This design was run with a modified .lib file in place of the original IHP SG13G2 PDK's. Gate delays, capacitances and power were changed (see the excerpt below), so these are not the results of the original IHP SG13G2. The PDK's .lef, .gds and wire RC files are unchanged.

[src/rtl/mem_arb_pkg.sv]
// Shared types and defaults for the memory bus arbiter: FSM states, owner encoding, widths.
// No logic; imported by mem_arb_port and mem_bus_arbiter.
package mem_arb_pkg;

    localparam int ADDR_W_DEF = 8;
    localparam int DATA_W_DEF = 8;

    typedef enum logic [1:0] {
        IDLE = 2'd0,
        ADDR = 2'd1,
        DATA = 2'd2,
        DONE = 2'd3
    } arb_state_e;

    localparam logic OWN_CPU = 1'b0;
    localparam logic OWN_DMA = 1'b1;

endpackage

[src/rtl/mem_arb_port.sv]
// Per-requester return path: read-data capture register and one-cycle ack; both settle one cycle after DATA.
// No backpressure; ack is a pulse the requester must observe while it holds req.
module mem_arb_port
    import mem_arb_pkg::*;
#(
    parameter int DATA_W = DATA_W_DEF
) (
    input  logic              Clk,
    input  logic              Reset,
    input  logic              data_sel,
    input  logic              write,
    input  logic [DATA_W-1:0] mem_rdata,
    output logic              ack,
    output logic [DATA_W-1:0] rdata
);

    logic              ack_q, ack_d;
    logic [DATA_W-1:0] rdata_q, rdata_d;

    // Registering on the DATA phase makes ack and rdata land together in DONE.
    always_comb begin
        ack_d   = data_sel;
        rdata_d = rdata_q;
        if (data_sel && !write) begin
            rdata_d = mem_rdata;
        end
    end

    always_ff @(posedge Clk or negedge Reset) begin
        if (!Reset) begin
            ack_q   <= 1'b0;
            rdata_q <= '0;
        end else begin
            ack_q   <= ack_d;
            rdata_q <= rdata_d;
        end
    end

    assign ack   = ack_q;
    assign rdata = rdata_q;

endmodule

[src/rtl/mem_bus_arbiter.sv]
// CPU/DMA round-robin arbiter for the 8-bit memory bus; req->ack 3 cycles, requesters hold req until ack.
// MEM_ARB_LOCK_EN adds cpu_lock/dma_lock: owner keeps the bus from DONE straight into ADDR.
module mem_bus_arbiter
    import mem_arb_pkg::*;
#(
    parameter int ADDR_W = ADDR_W_DEF,
    parameter int DATA_W = DATA_W_DEF
) (
    input  logic              Clk,
    input  logic              Reset,
`ifdef MEM_ARB_LOCK_EN
    input  logic              cpu_lock,
    input  logic              dma_lock,
`endif
    input  logic              cpu_req,
    input  logic [ADDR_W-1:0] cpu_addr,
    input  logic [DATA_W-1:0] cpu_wdata,
    input  logic              cpu_write,
    output logic              cpu_ack,
    output logic [DATA_W-1:0] cpu_rdata,
    input  logic              dma_req,
    input  logic [ADDR_W-1:0] dma_addr,
    input  logic [DATA_W-1:0] dma_wdata,
    input  logic              dma_write,
    output logic              dma_ack,
    output logic [DATA_W-1:0] dma_rdata,
    output logic [ADDR_W-1:0] mem_addr,
    output logic [DATA_W-1:0] mem_wdata,
    output logic              mem_write,
    input  logic [DATA_W-1:0] mem_rdata,
    output logic              owner,
    output logic              busy
);

    arb_state_e state_q, state_d;
    logic       owner_q, owner_d;
    logic       own_write;
    logic       cpu_data_sel;
    logic       dma_data_sel;

    always_comb begin
        state_d = state_q;
        owner_d = owner_q;
        case (state_q)
            IDLE: begin
                if (cpu_req || dma_req) begin
                    state_d = ADDR;
                    // Under contention the port that did not hold the bus last wins.
                    if (cpu_req && dma_req) begin
                        owner_d = ~owner_q;
                    end else begin
                        owner_d = dma_req ? OWN_DMA : OWN_CPU;
                    end
                end
            end
            ADDR: state_d = DATA;
            DATA: state_d = DONE;
            DONE: begin
                state_d = IDLE;
`ifdef MEM_ARB_LOCK_EN
                if ((owner_q == OWN_DMA) ? dma_lock : cpu_lock) begin
                    state_d = ADDR;
                end
`endif
            end
            default: state_d = IDLE;
        endcase
    end

    always_ff @(posedge Clk or negedge Reset) begin
        if (!Reset) begin
            state_q <= IDLE;
            owner_q <= OWN_DMA;
        end else begin
            state_q <= state_d;
            owner_q <= owner_d;
        end
    end

    // Bus is driven only in ADDR/DATA; the strobe follows state_q so reset drops it at once.
    always_comb begin
        own_write = (owner_q == OWN_DMA) ? dma_write : cpu_write;
        mem_addr  = '0;
        mem_wdata = '0;
        mem_write = 1'b0;
        if (state_q == ADDR || state_q == DATA) begin
            mem_addr  = (owner_q == OWN_DMA) ? dma_addr  : cpu_addr;
            mem_wdata = (owner_q == OWN_DMA) ? dma_wdata : cpu_wdata;
        end
        if (state_q == ADDR) begin
            mem_write = own_write;
        end
    end

    assign cpu_data_sel = (state_q == DATA) && (owner_q == OWN_CPU);
    assign dma_data_sel = (state_q == DATA) && (owner_q == OWN_DMA);
    assign owner        = owner_q;
    assign busy         = (state_q != IDLE);

    mem_arb_port #(.DATA_W(DATA_W)) u_cpu_port (
        .Clk       (Clk),
        .Reset     (Reset),
        .data_sel  (cpu_data_sel),
        .write     (cpu_write),
        .mem_rdata (mem_rdata),
        .ack       (cpu_ack),
        .rdata     (cpu_rdata)
    );

    mem_arb_port #(.DATA_W(DATA_W)) u_dma_port (
        .Clk       (Clk),
        .Reset     (Reset),
        .data_sel  (dma_data_sel),
        .write     (dma_write),
        .mem_rdata (mem_rdata),
        .ack       (dma_ack),
        .rdata     (dma_rdata)
    );

endmodule

[config.mk]
export PLATFORM = ihp-sg13g2
export DESIGN_NAME = mem_bus_arbiter
export DESIGN_NICKNAME = d
export VERILOG_FILES = /design/src/rtl/mem_arb_pkg.sv /design/src/rtl/mem_arb_port.sv /design/src/rtl/mem_bus_arbiter.sv
export SDC_FILE = /design/constraint.sdc
export NUM_CORES = 1
export LEC_CHECK = 0
export BUFFER_PORTS_ARGS = -buffer_cell sg13g2_buf_2
export CAP_MARGIN = 20
export CORE_MARGIN = 35
export CORE_UTILIZATION = 43
export CTS_CLUSTER_DIAMETER = 80
export CTS_CLUSTER_SIZE = 4
export DETAILED_ROUTE_END_ITERATION = 7
export LIB_FILES = /design/modified/sg13g2_stdcell_typ_1p20V_25C.lib
export PLACE_DENSITY = 0.81
export SLEW_MARGIN = 20
export SYNTH_ARGS = -nofsm -noshare
export SYNTH_HDL_FRONTEND = slang
export SYNTH_HIERARCHICAL = 1
export SYNTH_SLANG_ARGS = --single-unit
[constraint.sdc]
create_clock -name Clk -period 1.1 [get_ports Clk]
set_input_delay 0.22 -clock Clk [delete_from_list [all_inputs] [get_ports Clk]]
set_output_delay 0.22 -clock Clk [all_outputs]
set_load 0.01 [all_outputs]
[ihp-sg13g2_excerpts/config.mk]
# From ihp-sg13g2/config.mk (excerpt)
# The design's config.mk overrides what is set with ?=.
export DONT_USE_CELLS += \
sg13g2_lgcp_1 \
sg13g2_sighold \
sg13g2_slgcp_1 \
sg13g2_dfrbp_2
export IO_PLACER_V ?= Metal2
export IO_PLACER_H ?= Metal3
export MIN_ROUTING_LAYER    ?= Metal2
export MAX_ROUTING_LAYER    ?= Metal5
[ihp-sg13g2_excerpts/tech.lef]
# From ihp-sg13g2/lef/sg13g2_tech.lef (excerpt)
LAYER Metal2
  TYPE ROUTING ;
  DIRECTION VERTICAL ;
  PITCH 0.48 ;
  WIDTH 0.20 ;
END Metal2
LAYER Metal3
  TYPE ROUTING ;
  DIRECTION HORIZONTAL ;
  PITCH 0.42 ;
  WIDTH 0.20 ;
END Metal3
LAYER Metal4
  TYPE ROUTING ;
  DIRECTION VERTICAL ;
  PITCH 0.48 ;
  WIDTH 0.20 ;
END Metal4
LAYER Metal5
  TYPE ROUTING ;
  DIRECTION HORIZONTAL ;
  PITCH 0.42 ;
  WIDTH 0.20 ;
END Metal5
# From ihp-sg13g2/lef/sg13g2_stdcell.lef (excerpt)
SITE CoreSite
  CLASS CORE ;
  SIZE 0.48 BY 3.78 ;
END CoreSite
[ihp-sg13g2_excerpts/setRC.tcl]
# From ihp-sg13g2/setRC.tcl (excerpt)
# Resistance in kohm and capacitance in pF, per um of wire. Final timing uses extracted values instead.
set_layer_rc -layer Metal2 -resistance 2.53519E-03 -capacitance 1.69121E-04
set_layer_rc -layer Metal3 -resistance 1.54329E-03 -capacitance 1.82832E-04
set_layer_rc -layer Metal4 -resistance 6.31424E-04 -capacitance 1.66454E-04
set_layer_rc -layer Metal5 -resistance 6.84051E-04 -capacitance 8.57431E-05
set_wire_rc -signal -resistance 2.07259E-03 -capacitance 1.73072E-04
set_wire_rc -clock -resistance 2.48603E-03 -capacitance 1.44812E-04
[ihp-sg13g2_excerpts/modified/cells.lib]
/* modified .lib: these are not the original PDK's values */
/* An excerpt, not the whole library; the values are the modified ones that the flow read. Cells:
   for some kinds of gate, the type with the most instances after synthesis (run 1). It also covers
   part of the worst setup path after layout (run 1). Some of that path's arcs have their delay
   table, with only the index points near the path's slews and loads. Where several tables fit an
   arc's edges, the slowest sets its delay; tables that set no delay on this path are left out.
   Further tables are examples, with their first few index points only. Other cells, attributes and
   tables are omitted. */
/* /design/modified/sg13g2_stdcell_typ_1p20V_25C.lib (modified) */
library (sg13g2_stdcell_typ_1p20V_25C) {
  delay_model : table_lookup;
  capacitive_load_unit (1,pf);
  leakage_power_unit : "1pW";
  time_unit : "1ns";
  voltage_unit : "1V";
  input_threshold_pct_fall : 50;
  input_threshold_pct_rise : 50;
  nom_voltage : 1.2;
  output_threshold_pct_fall : 50;
  output_threshold_pct_rise : 50;
  slew_lower_threshold_pct_fall : 20;
  slew_lower_threshold_pct_rise : 20;
  slew_upper_threshold_pct_fall : 80;
  slew_upper_threshold_pct_rise : 80;
  power_lut_template (POWER_7x7ds1) {
    variable_1 : input_transition_time;
    variable_2 : total_output_net_capacitance;
  }
  lu_table_template (TIMING_DELAY_7x7ds1) {
    variable_1 : input_net_transition;
    variable_2 : total_output_net_capacitance;
  }
  power_lut_template (passive_POWER_7x1ds1) {
    variable_1 : input_transition_time;
  }
  cell (sg13g2_a21oi_1) {
    area : 9.072;
    pin (Y) {
      direction : "output";
      function : "!((A1*A2)+B1)";
      max_capacitance : 0.3;
      timing () {
        related_pin : "B1";
        timing_sense : negative_unate;
        timing_type : combinational;
        when : "(A1 * !A2)";
        cell_rise (TIMING_DELAY_7x7ds1) {
          index_1 ("0.0186, 0.0966, 0.174");
          index_2 ("0.001, 0.0234, 0.039");
          values ( \
            "0.0535447, 0.215237, 0.324837", \
            "0.0864838, 0.257874, 0.367773", \
            "0.106556, 0.298535, 0.40958" \
          );
        }
      }
    }
    pin (A1) {
      direction : "input";
      capacitance : 0.0029235;
      rise_capacitance : 0.00289634;
      fall_capacitance : 0.00295066;
    }
    pin (A2) {
      direction : "input";
      capacitance : 0.00295801;
      rise_capacitance : 0.00300295;
      fall_capacitance : 0.00291307;
    }
    pin (B1) {
      direction : "input";
      capacitance : 0.00279194;
      rise_capacitance : 0.00286034;
      fall_capacitance : 0.00272356;
    }
  }
  cell (sg13g2_a21oi_2) {
    area : 14.5152;
    cell_leakage_power : 98.4468;
    pin (Y) {
      direction : "output";
      function : "!((A1*A2)+B1)";
      max_capacitance : 0.6;
    }
    pin (A1) {
      direction : "input";
      capacitance : 0.00563865;
      rise_capacitance : 0.00558537;
      fall_capacitance : 0.00569192;
    }
    pin (A2) {
      direction : "input";
      capacitance : 0.00589787;
      rise_capacitance : 0.00598622;
      fall_capacitance : 0.00580952;
    }
    pin (B1) {
      direction : "input";
      capacitance : 0.00547091;
      rise_capacitance : 0.0056082;
      fall_capacitance : 0.0053336;
    }
  }
  cell (sg13g2_and3_1) {
    area : 12.7008;
    cell_leakage_power : 77.7309;
    pin (X) {
      direction : "output";
      function : "(A*B*C)";
      max_capacitance : 0.3;
      timing () {
        related_pin : "A";
        timing_sense : positive_unate;
        timing_type : combinational;
        cell_rise (TIMING_DELAY_7x7ds1) {
          index_1 ("0.0186, 0.0966");
          index_2 ("0.001, 0.0234, 0.039");
          values ( \
            "0.0755163, 0.139027, 0.175956", \
            "0.102228, 0.166167, 0.203338" \
          );
        }
      }
    }
    pin (A) {
      direction : "input";
      capacitance : 0.00235822;
      rise_capacitance : 0.0023516;
      fall_capacitance : 0.00236483;
    }
    pin (B) {
      direction : "input";
      capacitance : 0.0023384;
      rise_capacitance : 0.00237757;
      fall_capacitance : 0.00229923;
    }
    pin (C) {
      direction : "input";
      capacitance : 0.00234591;
      rise_capacitance : 0.00239625;
      fall_capacitance : 0.00229557;
    }
  }
  cell (sg13g2_buf_1) {
    area : 7.2576;
    pin (X) {
      direction : "output";
      function : "A";
      max_capacitance : 0.3;
      timing () {
        related_pin : "A";
        timing_sense : positive_unate;
        timing_type : combinational;
        cell_fall (TIMING_DELAY_7x7ds1) {
          index_1 ("0.0186, 0.0966");
          index_2 ("0.0234, 0.039");
          values ( \
            "0.0712081, 0.0942308", \
            "0.0938098, 0.116876" \
          );
        }
      }
    }
    pin (A) {
      direction : "input";
      capacitance : 0.00176544;
      rise_capacitance : 0.00178833;
      fall_capacitance : 0.00174256;
    }
  }
  cell (sg13g2_buf_2) {
    area : 9.072;
    pin (X) {
      direction : "output";
      function : "A";
      max_capacitance : 0.6;
      timing () {
        related_pin : "A";
        timing_sense : positive_unate;
        timing_type : combinational;
        cell_rise (TIMING_DELAY_7x7ds1) {
          index_1 ("0.0186, 0.0966");
          index_2 ("0.001, 0.0468, 0.078");
          values ( \
            "0.0370051, 0.0832933, 0.112178", \
            "0.0617155, 0.108717, 0.13757" \
          );
        }
      }
    }
    pin (A) {
      direction : "input";
      capacitance : 0.00204302;
      rise_capacitance : 0.00207714;
      fall_capacitance : 0.00200891;
    }
  }
  cell (sg13g2_buf_8) {
    area : 23.5872;
    cell_leakage_power : 387.906;
    pin (X) {
      direction : "output";
      function : "A";
      max_capacitance : 2.4;
    }
    pin (A) {
      direction : "input";
      capacitance : 0.00668131;
      rise_capacitance : 0.0067929;
      fall_capacitance : 0.00656972;
    }
  }
  cell (sg13g2_dfrbpq_1) {
    area : 48.9888;
    cell_leakage_power : 229.732;
    pin (Q) {
      direction : "output";
      function : "IQ";
      max_capacitance : 0.3;
      timing () {
        related_pin : "CLK";
        timing_sense : non_unate;
        timing_type : rising_edge;
        cell_fall (TIMING_DELAY_7x7ds1) {
          index_1 ("0.0186, 0.0966");
          index_2 ("0.0234, 0.039");
          values ( \
            "0.219574, 0.255918", \
            "0.259196, 0.295683" \
          );
        }
      }
    }
    pin (CLK) {
      direction : "input";
      capacitance : 0.00254811;
      rise_capacitance : 0.0027318;
      fall_capacitance : 0.00233379;
      internal_power () {
        rise_power (passive_POWER_7x1ds1) {
          index_1 ("0.0186, 0.0966, 0.174");
          values ( \
            "0.0082851, 0.00799537, 0.00801517" \
          );
        }
      }
    }
    pin (D) {
      direction : "input";
      capacitance : 0.00130605;
      rise_capacitance : 0.00129677;
      fall_capacitance : 0.00131534;
    }
    pin (RESET_B) {
      direction : "input";
      capacitance : 0.00467973;
      rise_capacitance : 0.00468886;
      fall_capacitance : 0.00467211;
    }
    ff (IQ,IQN) {
      clear : "RESET_B'";
      clocked_on : "CLK";
      next_state : "D";
    }
  }
  cell (sg13g2_inv_1) {
    area : 5.4432;
    cell_leakage_power : 40.322;
    pin (Y) {
      direction : "output";
      function : "!(A)";
      max_capacitance : 0.3;
      timing () {
        related_pin : "A";
        timing_sense : negative_unate;
        timing_type : combinational;
        cell_rise (TIMING_DELAY_7x7ds1) {
          index_1 ("0.0186, 0.0966, 0.174");
          index_2 ("0.001, 0.0234, 0.039");
          values ( \
            "0.0152179, 0.0628237, 0.0948214", \
            "0.0294767, 0.0942605, 0.127533", \
            "0.0365999, 0.119162, 0.156315" \
          );
        }
      }
    }
    pin (A) {
      direction : "input";
      capacitance : 0.0029248;
      rise_capacitance : 0.00297758;
      fall_capacitance : 0.00287202;
    }
  }
  cell (sg13g2_mux2_1) {
    area : 18.144;
    cell_leakage_power : 118.243;
    pin (X) {
      direction : "output";
      function : "(!S*A0)+(S*A1)";
      max_capacitance : 0.3;
      timing () {
        related_pin : "A0";
        timing_sense : positive_unate;
        timing_type : combinational;
        cell_rise (TIMING_DELAY_7x7ds1) {
          index_1 ("0.0186, 0.0966, 0.174");
          index_2 ("0.001, 0.0234");
          values ( \
            "0.0528785, 0.100146", \
            "0.0766482, 0.124138", \
            "0.0928234, 0.140911" \
          );
        }
      }
      internal_power () {
        related_pin : "S";
        rise_power (POWER_7x7ds1) {
          index_1 ("0.0186, 0.0966, 0.174");
          index_2 ("0.001, 0.0234");
          values ( \
            "0.00980291, 0.010214", \
            "0.00970426, 0.0100945", \
            "0.00967057, 0.00998431" \
          );
        }
      }
    }
    pin (A0) {
      direction : "input";
      capacitance : 0.00280836;
      rise_capacitance : 0.00285124;
      fall_capacitance : 0.00276546;
    }
    pin (A1) {
      direction : "input";
      capacitance : 0.00291346;
      rise_capacitance : 0.00295617;
      fall_capacitance : 0.00287074;
    }
    pin (S) {
      direction : "input";
      capacitance : 0.00510081;
      rise_capacitance : 0.00514756;
      fall_capacitance : 0.00505407;
    }
  }
  cell (sg13g2_nand2_1) {
    area : 7.2576;
    cell_leakage_power : 58.4968;
    pin (Y) {
      direction : "output";
      function : "!(A*B)";
      max_capacitance : 0.3;
      timing () {
        related_pin : "A";
        timing_sense : negative_unate;
        timing_type : combinational;
        cell_rise (TIMING_DELAY_7x7ds1) {
          index_1 ("0.0186, 0.0966, 0.174");
          index_2 ("0.001, 0.0234");
          values ( \
            "0.0215821, 0.0825173", \
            "0.0415203, 0.123037", \
            "0.0514703, 0.155143" \
          );
        }
      }
      internal_power () {
        related_pin : "B";
        rise_power (POWER_7x7ds1) {
          index_1 ("0.0186, 0.0966, 0.174");
          index_2 ("0.001, 0.0234, 0.039");
          values ( \
            "0.00235932, 0.00253777, 0.00250792", \
            "0.00217481, 0.00237313, 0.00237941", \
            "0.00231552, 0.00229854, 0.00234342" \
          );
        }
      }
    }
    pin (A) {
      direction : "input";
      capacitance : 0.00303023;
      rise_capacitance : 0.00307402;
      fall_capacitance : 0.00298643;
    }
    pin (B) {
      direction : "input";
      capacitance : 0.00312703;
      rise_capacitance : 0.00325083;
      fall_capacitance : 0.00300321;
    }
  }
  cell (sg13g2_nor3_1) {
    area : 9.072;
    cell_leakage_power : 43.7387;
    pin (Y) {
      direction : "output";
      function : "!(A+B+C)";
      max_capacitance : 0.3;
      timing () {
        related_pin : "A";
        timing_sense : negative_unate;
        timing_type : combinational;
        cell_rise (TIMING_DELAY_7x7ds1) {
          index_1 ("0.0186, 0.0966, 0.174");
          index_2 ("0.001, 0.0234");
          values ( \
            "0.0514336, 0.184653", \
            "0.0685678, 0.202999", \
            "0.0789736, 0.217538" \
          );
        }
      }
    }
    pin (A) {
      direction : "input";
      capacitance : 0.00301098;
      rise_capacitance : 0.00297013;
      fall_capacitance : 0.00305182;
    }
    pin (B) {
      direction : "input";
      capacitance : 0.00302226;
      rise_capacitance : 0.00301265;
      fall_capacitance : 0.00303188;
    }
    pin (C) {
      direction : "input";
      capacitance : 0.00289876;
      rise_capacitance : 0.00297618;
      fall_capacitance : 0.00282134;
    }
  }
  cell (sg13g2_o21ai_1) {
    area : 9.072;
    cell_leakage_power : 54.4552;
    pin (Y) {
      direction : "output";
      function : "!((A1+A2)*B1)";
      max_capacitance : 0.3;
      timing () {
        related_pin : "A1";
        timing_sense : negative_unate;
        timing_type : combinational;
        cell_rise (TIMING_DELAY_7x7ds1) {
          index_1 ("0.0186, 0.0966");
          index_2 ("0.001, 0.0234");
          values ( \
            "0.0768677, 0.257171", \
            "0.109651, 0.294437" \
          );
        }
      }
    }
    pin (A1) {
      direction : "input";
      capacitance : 0.00337155;
      rise_capacitance : 0.00346418;
      fall_capacitance : 0.00327892;
    }
    pin (A2) {
      direction : "input";
      capacitance : 0.0033406;
      rise_capacitance : 0.00352754;
      fall_capacitance : 0.00315366;
    }
    pin (B1) {
      direction : "input";
      capacitance : 0.00320963;
      rise_capacitance : 0.00329962;
      fall_capacitance : 0.00311964;
    }
  }
  cell (sg13g2_or2_2) {
    area : 10.8864;
    cell_leakage_power : 95.8278;
    pin (X) {
      direction : "output";
      function : "(A+B)";
      max_capacitance : 0.6;
      timing () {
        related_pin : "A";
        timing_sense : positive_unate;
        timing_type : combinational;
        cell_rise (TIMING_DELAY_7x7ds1) {
          index_1 ("0.0186, 0.0966, 0.174");
          index_2 ("0.001, 0.0468");
          values ( \
            "0.0639143, 0.13266", \
            "0.103797, 0.17328", \
            "0.131042, 0.202582" \
          );
        }
      }
    }
    pin (A) {
      direction : "input";
      capacitance : 0.00191575;
      rise_capacitance : 0.00190661;
      fall_capacitance : 0.0019249;
    }
    pin (B) {
      direction : "input";
      capacitance : 0.00178123;
      rise_capacitance : 0.0018221;
      fall_capacitance : 0.00174035;
    }
  }
  cell (sg13g2_xnor2_1) {
    area : 14.5152;
    cell_leakage_power : 81.8021;
    pin (Y) {
      direction : "output";
      function : "!(A^B)";
      max_capacitance : 0.3;
      timing () {
        related_pin : "A";
        timing_sense : positive_unate;
        timing_type : combinational;
        when : "B";
        cell_fall (TIMING_DELAY_7x7ds1) {
          index_1 ("0.0186, 0.0966");
          index_2 ("0.001, 0.0234, 0.039");
          values ( \
            "0.0854316, 0.20154, 0.278672", \
            "0.128081, 0.244433, 0.321744" \
          );
        }
      }
    }
    pin (A) {
      direction : "input";
      capacitance : 0.00466609;
      rise_capacitance : 0.00469363;
      fall_capacitance : 0.00463854;
    }
    pin (B) {
      direction : "input";
      capacitance : 0.0042233;
      rise_capacitance : 0.00424098;
      fall_capacitance : 0.00420562;
    }
  }
}
Results with the modified .lib:
; Use of the excerpt's cells after synthesis (run 1)
[synth_cell_usage]
columns = cell_type, n, area_um2
row1 = nand2_1, 33, 239.5
row2 = dfrbpq_1, 21, 1028.8
row3 = mux2_1, 17, 308.4
row4 = a21oi_2, 9, 130.6
row5 = a21oi_1, 7, 63.5
row6 = inv_1, 4, 21.8
row7 = buf_8, 3, 70.8
row8 = nor3_1, 3, 27.2
row9 = buf_1, 3, 21.8
row10 = o21ai_1, 2, 18.1
row11 = xnor2_1, 1, 14.5
row12 = and3_1, 1, 12.7
row13 = or2_2, 1, 10.9
row14 = types not in the excerpt (2), 3, 32.7
row15 = total, 108, 2001.3

; Cell delays on the worst setup path of the routed design (run 1)
; Loads are pin plus wire capacitance. Wire resistance can move a delay away from a plain table lookup.
[layout_launch]
path_type = reg-to-output
launch_clk_at_ns = 0.1157
[layout_path_arcs]
columns = cell_type, pins, edge_in_out, input_wire_delay_ns, input_slew_ns, fanout, load_cap_pF, cell_delay_ns, t_out_ns
row1 = dfrbpq_1, CLK -> Q, rise -> fall, 0.0000, 0.0378, 6, 0.0244, 0.2314, 0.3471
row2 = xnor2_1, A -> Y, fall -> fall, 0.0004, 0.0847, 3, 0.0090, 0.1631, 0.5105
row3 = buf_1, A -> X, fall -> fall, 0.0001, 0.0913, 8, 0.0353, 0.1095, 0.6201
row4 = a21oi_1, B1 -> Y, fall -> rise, 0.0006, 0.0758, 1, 0.0045, 0.1039, 0.7246
row5 = buf_2, A -> X, rise -> rise, 0.0000, 0.0858, 1, 0.0168, 0.0743, 0.7989
[layout_capture]
t_arrival_ns = 0.7993
required_time_ns = 0.8800
path_slack_ns = 0.0807

Results with the modified .lib:
==> summary.md, run 1 <==
| Metric | Value |
|---|---|
| Port bufs | `82` |
| Worst EP required | `0.88 ns` |
| Synth top cells by count | `nand2_1 (33), dfrbpq_1 (21), mux2_1 (17), a21oi_2 (9), a21oi_1 (7)` |
| Grt total ovfl | `0` |
| Buf/Inv on CP | `2` |
| Startpoint types | `flip-flop` |
| Final hold viol count | `0` |
| WL per Instance | `33.4 um` |
| Worst-skew pair later-pin latency | `roughly 0.12 ns` |
| Initial antenna violation count | `0` |
| Die Height | `138 um` |
| Area leader, netlist | `dfrbpq_1` |
| Worst Path Arrival | `~0.8 ns` |
| Total GRT Usage | `4.63%` |
| Distinct cell type count of the synthesized netlist | `15` |
| Crit-path slowest cell | `dfrbpq_1` |
| Area contributors post-synth | `dfrbpq_1 (51%), mux2_1 (15%), nand2_1 (12%), a21oi_2 (6.5%), buf_8 (3.5%)` |
| Leakage power | `54.5 nW` |
| Yosys warns | `5` |
| Core Area | `0.00438 mm^2` |
| CTS tree | `done` |
| Htree depth | `2` |
| Synthesized flop and latch total | `21` |
| CTS resizes | `0` |
| Residual DRC count | `0` |
| Clock buffer depth | `2` |
| Worst-margin pin slew | `0.168 ns` |
| Non-filler instance count after layout | `200` |
| Critical path fanouts, max | `8` |
| RD Place Congestion | `0.636` |
| Post-DP Area | `0.00271 mm^2` |
| Dpl hpwl | `5910 um` |
| Mapped Nets | `around 150` |
| Max Slew Vio Count | `0` |
| Number of global-route vias before repair | `about 1.1k` |
| Total clock sinks | `21` |
| Area growth syn-to-layout | `38.9%` |
| Drt initial violations | `between 40 and 50` |
| Post-CTS setup buffer count | `0` |
| DP Cell Count | `between 150 and 200` |
| Ant diodes | `0` |
| Cell Area, Synth | `0.00200 mm^2` |
| Largest net degree at the start of global routing | `9` |
| Layout Skew | `between 0.004 and 0.005 ns` |
| Slew margin rel. | `93.3%` |
| Max-fanout violation count | `0` |
| Initial Utilization | `45.7%` |
| Io pins | `between 80 and 90` |
| Global-route wire length before repair | `9170 um` |
| Full die area | `0.0191 mm^2` |
| Max VDD drop | `12.5 mV` |
| Status | `finished clean` |
| CP Capture Type | `output pin` |
| RSZ-0062 raised after global routing | `no` |
| Final Hold Slack | `0.241 ns` |
| Clock root buffer | `buf_2` |
| Final setup viols | `0` |
| Clock transition at the registers of the reported paths | `approximately 0.04 ns` |
| Via density per instance | `5.30` |
| N_taps | `0` |
| Fraction of layout cells with a size suffix above 1 | `51.5%` |
| Critical path type | `reg -> out` |
| Final wirelength | `6690 um` |
| CTS Hold Bufs | `0` |
| Top FF cell, synth | `dfrbpq_1` |
| Min Tclk post-route | `1.02 ns` |
| Antenna-violating nets left | `0` |
| Syn avg cell area | `between 15 and 20 um^2` |
| Sequential element share of the synthesized area | `51.4%` |
| Min-delay worst type | `in -> reg` |
| Layout Nets | `245` |
| Max frequency | `about 980 MHz` |
| Most frequent cell after synthesis | `nand2_1` |
| Total CTS buffers | `5` |
| Pwr Density | `1200 mW/mm^2` |
| Number of max-cap violations | `0` |
| Num rows | `17` |
| Tot Pwr | `3.33 mW` |
| Final instance area | `0.00278 mm^2` |
| Final TNS setup | `0 ns` |
| Via count | `1,059` |
| Crit path cell chain | `xnor2_1, buf_1, a21oi_1, buf_2` |
| Cells after Synth | `108` |
| Synth top area share | `roughly half` |
| Cell family with the largest share of critical-path delay | `flip-flops` |
| Chip Width | `~140 um` |
| Tcrit/Tclk final | `roughly 93%` |
| Router iterations before antenna repair | `4` |
| Slowest cell delay on critical path | `between 0.2 and 0.25 ns` |
## logic make-up (layout without fill, tap and decap cells)
logic type | after synthesis | in the layout | synth area share [%]
AND/OR/NAND/NOR | 41 | 41 | 16.1
flip-flops | 21 | 21 | 51.4
AO/OA/AOI/OAI | 18 | 18 | 10.6
multiplexers | 17 | 17 | 15.4
buffers and inverters | 10 | 102 | 5.71
XOR/XNOR | 1 | 1 | 0.725
## state kept, by name, indices dropped and copies added, names as in the netlist
register,count
u_dma_port/rdata,8
u_cpu_port/rdata,8
u_cpu_port/ack,1
state_q,2
owner,1
u_dma_port/ack,1
## placed cells by master (no fill, tap or decap)
| cell | count |
|---|---|
| o21ai_1 | 2 |
| a21oi_1 | 7 |
| dfrbpq_2 | 1 |
| nor3_1 | 3 |
| or2_2 | 1 |
| mux2_1 | 17 |
| and3_1 | 1 |
| a21oi_2 | 9 |
| xnor2_1 | 1 |
| nand2_1 | 33 |
| dfrbpq_1 | 20 |
| buf_2 | 90 |
| nor2_1 | 1 |
| nor2b_2 | 2 |
| buf_1 | 5 |
| inv_1 | 7 |
## per-layer routing
layer	vias to the layer above	wire length [um]	GRT usage, %
Metal1	555	-	-
Metal2	487	2410	7.78
Metal3	17	4230	10.3
Metal4	0	44	0
Metal5	-	0	0
## report_power, final
part           switching (mW)  internal [mW]
clock                   0.152          0.103
combinational           0.917          0.866
sequential              0.131           1.16
## path summary, 6_finish.rpt
path	slack [ns]	endpoint	depth (start not counted)	startpoint
min	0.24	u_cpu_port/rdata[5]	2	mem_rdata[5]
max in group asynchronous	0.51	u_cpu_port/rdata[2]	3	Reset
min in group asynchronous	0.30	u_dma_port/rdata[0]	1	Reset
min reg2reg	0.29	u_dma_port/rdata[6]	1	u_dma_port/rdata[6]
max	0.08	mem_wdata[2]	4	state_q[0]
max reg2reg	0.25	u_cpu_port/rdata[0]	4	owner
## per-stage QoR
stage / utilization (%) / setup WS [ns]
2_1_floorplan: - / 0.238
3_3_place_gp: 61.9 / 0.206
3_5_place_dp: 61.9 / 0.183
4_1_cts: 63.3 / 0.0341
5_1_grt: 63.5 / 0.0103
6_report: 63.5 / 0.0807
## worst reg2reg max path: stages (launching register included)
cell      delay (ns)
dfrbpq_2        0.23
inv_1           0.09
nor3_1          0.09
nor2b_2         0.18
mux2_1          0.14
## cell type report
type                            instances  area [um^2]
Fill cell                             222         1600
Inverter                                4         21.8
Multi-Input combinational cell         77          858
Clock buffer                            5         45.4
Sequential cell                        21         1030
Timing Repair Buffer                   90          807
Clock inverter                          3         16.3
(Power assumes the default switching activity.)
==> inputs of run 2 (changes only) <==
--- a/config.mk
+++ b/config.mk
@@ -7,13 +7,15 @@
 export LEC_CHECK = 0
 export BUFFER_PORTS_ARGS = -buffer_cell sg13g2_buf_2
 export CAP_MARGIN = 20
+export CELL_PAD_IN_SITES_DETAIL_PLACEMENT = 0
+export CELL_PAD_IN_SITES_GLOBAL_PLACEMENT = 1
 export CORE_MARGIN = 35
-export CORE_UTILIZATION = 43
+export CORE_UTILIZATION = 32
 export CTS_CLUSTER_DIAMETER = 80
 export CTS_CLUSTER_SIZE = 4
 export DETAILED_ROUTE_END_ITERATION = 7
 export LIB_FILES = /design/modified/sg13g2_stdcell_typ_1p20V_25C.lib
-export PLACE_DENSITY = 0.81
+export PLACE_DENSITY_LB_ADDON = 0.1
 export SLEW_MARGIN = 20
 export SYNTH_ARGS = -nofsm -noshare
 export SYNTH_HDL_FRONTEND = slang
Results with the modified .lib:
==> run 2 against run 1 <==
Compared with the run above:
- register-to-register slack improved by 0.05 ns
- clock skew down 0.0025 ns
- hold slack improved by 0.0045 ns
- clock power grew 33%
- combinational power about the same
- highest routed layer unchanged
==> summary.md, run 2 (same netlist as run 1, synthesis figures left out) <==
| Metric | Value |
|---|---|
| Number of max-cap violations | `0` |
| Min Tclk post-route | `a little over 1 ns` |
| Total CTS buffers | `5` |
| N_taps | `0` |
| Worst-margin pin slew | `0.175 ns` |
| Startpoint types | `flip-flop` |
| Pwr Density | `~1200 mW/mm^2` |
| Max Slew Vio Count | `0` |
| Reg2Reg Launch Point | `owner` |
| Layout Skew | `0.00192 ns` |
| Top sig layer | `Metal4` |
| Number of global-route vias before repair | `approximately 1.1k` |
| Clock transition at the registers of the reported paths | `0.03 ns` |
| Final hold viol count | `0` |
| Metal4 WL | `19 um` |
| Worst Hold Depth | `2` |
| Fraction of layout cells with a size suffix above 1 | `48.8%` |
| Worst-skew pair later-pin latency | `0.12 ns` |
| Max VDD drop | `roughly 14 mV` |
| Ant diodes | `0` |
| Router iterations before antenna repair | `4` |
| Die Height | `149 um` |
| Core Area | `0.00595 mm^2` |
| Chip Width | `149 um` |
| CTS Hold Bufs | `0` |
| Htree depth | `2` |
| Setup slack after layout | `0.0642 ns` |
| Tcrit/Tclk final | `94.2%` |
| Most frequent cells in the layout | `buf_2 (82), nand2_1 (33), dfrbpq_1 (20)` |
| Final wirelength | `6520 um` |
| Io pins | `83` |
| Layout Nets | `250` |
| R2r worst-path depth | `4` |
| Residual DRC count | `0` |
| Worst Path Arrival | `0.82 ns` |
| Initial antenna violation count | `0` |
| Global-route wire length before repair | `8580 um` |
| Total clock sinks | `21` |
| Metal2 WL | `around 3300 um` |
| CTS tree | `done` |
| Tot Pwr | `3.41 mW` |
| R2R Setup Slk | `approximately 0.30 ns` |
| Critical path type | `reg -> out` |
| Clock buffer depth | `2` |
| Num rows | `20` |
| Via count | `between 900 and 1k` |
| RD Place Congestion | `roughly 0.59` |
| Grt total ovfl | `0` |
| Leakage power | `91.9 nW` |
| Full die area | `0.0222 mm^2` |
| Final Hold Slack | `0.246 ns` |
| WL per Instance | `~32 um` |
| Largest net degree at the start of global routing | `9` |
| Port bufs | `82` |
| FF-to-FF End | `u_dma_port/rdata[3]` |
| Final setup viols | `0` |
| Min-delay worst type | `in -> reg` |
| Clock root buffer | `buf_4` |
| Max-fanout violation count | `0` |
| Pre-CTS WS | `around 0.17 ns` |
| Max frequency | `965 MHz` |
| Total GRT Usage | `3.81%` |
| Initial Utilization | `33.6%` |
| Status | `finished clean` |
| Metal3 routed WL | `3220 um` |
| Slew margin rel. | `93.0%` |
| Worst EP required | `0.88 ns` |
| Critical path fanouts, max | `5` |
| Drt initial violations | `between 60 and 70` |
| Final TNS setup | `0 ns` |
| Post-DP Area | `roughly 0.0027 mm^2` |
| Hold path endpoint | `u_cpu_port/rdata[2]` |
| Dpl hpwl | `between 5000 and 6000 um` |
| Min-delay src | `mem_rdata[2]` |
| CP Capture Type | `output pin` |
| Most common library cell in the layout ignoring fill and taps | `buf_2` |
| Area growth syn-to-layout | `41.8%` |
| Via density per instance | `4.86` |
| Antenna-violating nets left | `0` |
| Final instance area | `0.00284 mm^2` |
## run 2: through the flow
step	instances	utilization [%]
finish	205	47.7
global route	205	47.7
CTS	203	47.4
detailed placement	195	45.9
global placement	195	45.9
floorplan	108	-
## run 2: critical path: stages, from the launching register on
cell and delay, ns:
dfrbpq_1 0.22, xnor2_1 0.19, buf_1 0.08, buf_1 0.10, a21oi_2 0.05, buf_2 0.06
## run 2: layout make-up
type	count	area (um^2)
Inverter	4	21.8
Sequential cell	21	1030
Timing Repair Buffer	95	838
Fill cell	375	3110
Multi-Input combinational cell	77	858
Clock buffer	5	72.6
Clock inverter	3	16.3
## run 2: timing repair
| action | 4_1_cts | 5_1_grt |
|---|---|---|
| setup buffers | 0 | 2 |
| gates resized for setup | 0 | 1 |
| endpoints found under the setup margin | 0 | 13 |
## run 2: how the worst max path moves through the flow
stage	start	end	slack, ns	cells past startpoint
final	state_q[1]	mem_addr[5]	0.06	5
after global routing	state_q[1]	mem_addr[6]	-0.0004	5
after detailed placement	state_q[0]	mem_wdata[0]	0.17	4
after CTS	state_q[0]	mem_wdata[0]	0.03	4
after global placement	state_q[0]	mem_wdata[7]	0.22	4
after floorplan	state_q[0]	mem_addr[0]	0.24	3
## run 2: power breakdown
group	internal, mW	total, mW	switching, mW
Clock	0.182	0.338	0.156
Combinational	0.891	1.79	0.902
Sequential	1.17	1.28	0.111
Total	2.24	3.41	1.17
## run 2: layer usage
metal | track usage [%] | vias up
Metal1 | - | 569
Metal2 | 8.35 | 419
Metal3 | 7.01 | 8
Metal4 | 0 | 0
Metal5 | 0 | -
==> inputs of run 3 (changes only) <==
--- a/config.mk
+++ b/config.mk
@@ -11,11 +11,13 @@
 export CELL_PAD_IN_SITES_GLOBAL_PLACEMENT = 1
 export CORE_MARGIN = 35
 export CORE_UTILIZATION = 32
+export CTS_BUF_LIST = sg13g2_buf_8 sg13g2_buf_16
 export CTS_CLUSTER_DIAMETER = 80
 export CTS_CLUSTER_SIZE = 4
 export DETAILED_ROUTE_END_ITERATION = 7
 export LIB_FILES = /design/modified/sg13g2_stdcell_typ_1p20V_25C.lib
 export PLACE_DENSITY_LB_ADDON = 0.1
+export SKIP_CTS_REPAIR_TIMING = 1
 export SLEW_MARGIN = 20
 export SYNTH_ARGS = -nofsm -noshare
 export SYNTH_HDL_FRONTEND = slang
Results with the modified .lib:
==> run 3 against run 2 <==
Compared with the run above:
- die area stayed put
- hold slack better by 0.032 ns
- sequential power hardly changed
- routed wire length hardly changed
- clock power is 57% higher
- critical path type unchanged
==> summary.md, run 3 (same netlist as run 1, synthesis figures left out) <==
| Metric | Value |
|---|---|
| Status | `finished clean` |
| Tot Pwr | `3.57 mW` |
| Min-delay worst type | `in -> reg` |
| Total clock sinks | `21` |
| Total CTS buffers | `5` |
| Worst EP required | `0.88 ns` |
| Fraction of layout cells with a size suffix above 1 | `48.8%` |
| Max VDD drop | `13.5 mV` |
| Htree depth | `2` |
| Core Area | `0.00595 mm^2` |
| Critical path fanouts, max | `8` |
| Startpoint types | `flip-flop` |
| Leakage power | `92.6 nW` |
| Crit path capture | `mem_wdata[4]` |
| Largest net degree at the start of global routing | `9` |
| Switching share of power | `between 30% and 40%` |
| Max Slew Vio Count | `0` |
| RD Place Congestion | `between 0.5 and 0.6` |
| Reg2Reg Launch Point | `owner` |
| Num rows | `20` |
| Min Tclk post-route | `approximately 1.0 ns` |
| Worst Hold Depth | `2` |
| Via count | `975` |
| Router iterations before antenna repair | `4` |
| Global-route wire length before repair | `8580 um` |
| Slew margin rel. | `between 90 and 100%` |
| Port bufs | `82` |
| FF-to-FF End | `u_dma_port/rdata[4]` |
| CP Capture Type | `output pin` |
| Area growth syn-to-layout | `43.2%` |
| Total GRT Usage | `3.82%` |
| Initial antenna violation count | `0` |
| Cell family with the largest share of critical-path delay | `flip-flops` |
| RSZ-0062 raised after global routing | `no` |
| Via density per instance | `slightly below 5` |
| Pre-CTS WS | `about 0.17 ns` |
| Grt total ovfl | `0` |
| Full die area | `~0.022 mm^2` |
| CTS tree | `done` |
| Crit path from | `state_q[0]` |
| Antenna-violating nets left | `0` |
| Slowest cell delay on critical path | `0.23 ns` |
| Critical path type | `reg -> out` |
| Io pins | `83` |
| Reg power frac | `around 36%` |
| Worst-skew pair later-pin latency | `0.09 ns` |
| Comb pwr share | `49.3%` |
| R2r worst-path depth | `4` |
| Max frequency | `989 MHz` |
| Worst Path Arrival | `0.79 ns` |
| Chip Width | `~150 um` |
| Internal power | `between 2 and 2.5 mW` |
| Critical Path Stages | `4` |
| R2R Setup Slk | `0.30 ns` |
| Clock root buffer | `buf_8` |
| Layout Skew | `around 0.00060 ns` |
| Number of global-route vias before repair | `roughly 1.1k` |
| Buf/Inv on CP | `2` |
| N_taps | `0` |
| Die Height | `149 um` |
| Clock transition at the registers of the reported paths | `~0.02 ns` |
| Clock buffer depth | `2` |
| Residual DRC count | `0` |
| Initial Utilization | `33.6%` |
| WL per Instance | `32.1 um` |
| Number of max-cap violations | `0` |
| Most common library cell in the layout ignoring fill and taps | `buf_2` |
| Max-fanout violation count | `0` |
| Crit-path slowest cell | `dfrbpq_1` |
| Worst-margin pin slew | `0.178 ns` |
| Final TNS setup | `0 ns` |
| Final setup viols | `0` |
| Pwr Density | `1240 mW/mm^2` |
| P_sw | `1.18 mW` |
| Clk pwr share | `14.9%` |
| Tcrit/Tclk final | `91.9%` |
| Final wirelength | `6520 um` |
| Dpl hpwl | `5740 um` |
| Most frequent cells in the layout | `buf_2 (82), nand2_1 (33), dfrbpq_1 (21)` |
| Setup slack after layout | `0.0893 ns` |
| Crit path cell chain | `xnor2_1, buf_1, a21oi_1, buf_2` |
| Ant diodes | `0` |
| Drt initial violations | `54` |
| Layout Nets | `248` |
| Final hold viol count | `0` |
run 3: cell count changes in the layout (fill, tap and decap cells not counted), sizes merged:
cell	before	now
buf	100	98
run 3: cell type report:
cell class              instances  area [um^2]
clock inverters                 3         16.3
fillers                       367         3080
repair buffers                 93          824
clock buffers                   5          118
multi-input cells              77          858
flip-flops and latches         21         1030
inverters                       4         21.8
run 3: power by group through the flow:
stage / combinational [mW] / clock [mW] / sequential, mW
global placement: 1.80 / 0 / 1.27
CTS: 1.83 / 0.545 / 1.29
finish: 1.76 / 0.530 / 1.28
detailed placement: 1.82 / 0 / 1.29
floorplan: 0.959 / 0 / 1.34
global route: 1.95 / 0.570 / 1.30
run 3: stage by stage:
stage	area [um^2]	hold slack (ns)	util (%)	std cells
final	2870	0.278	48.2	203
after global routing	2870	0.274	48.2	203
after CTS	2870	0.274	48.2	203
after detailed placement	2730	0.280	45.9	195
after global placement	2730	0.279	45.9	195
after floorplan	2000	0.277	-	108
run 3: worst min-delay path by stage:
stage | startpoint | to | slack [ns]
floorplan | state_q[0] | state_q[0] | 0.28
global placement | u_cpu_port/rdata[3] | u_cpu_port/rdata[3] | 0.28
detailed placement | u_cpu_port/rdata[3] | u_cpu_port/rdata[3] | 0.28
CTS | mem_rdata[2] | u_cpu_port/rdata[2] | 0.27
global route | mem_rdata[7] | u_dma_port/rdata[7] | 0.27
finish | mem_rdata[2] | u_cpu_port/rdata[2] | 0.28
run 3: routing by layer:
metal   track usage [%]  routed length (um)
Metal5                0                   0
Metal4                0                   3
Metal3             7.04                3200
Metal2             8.35                3320
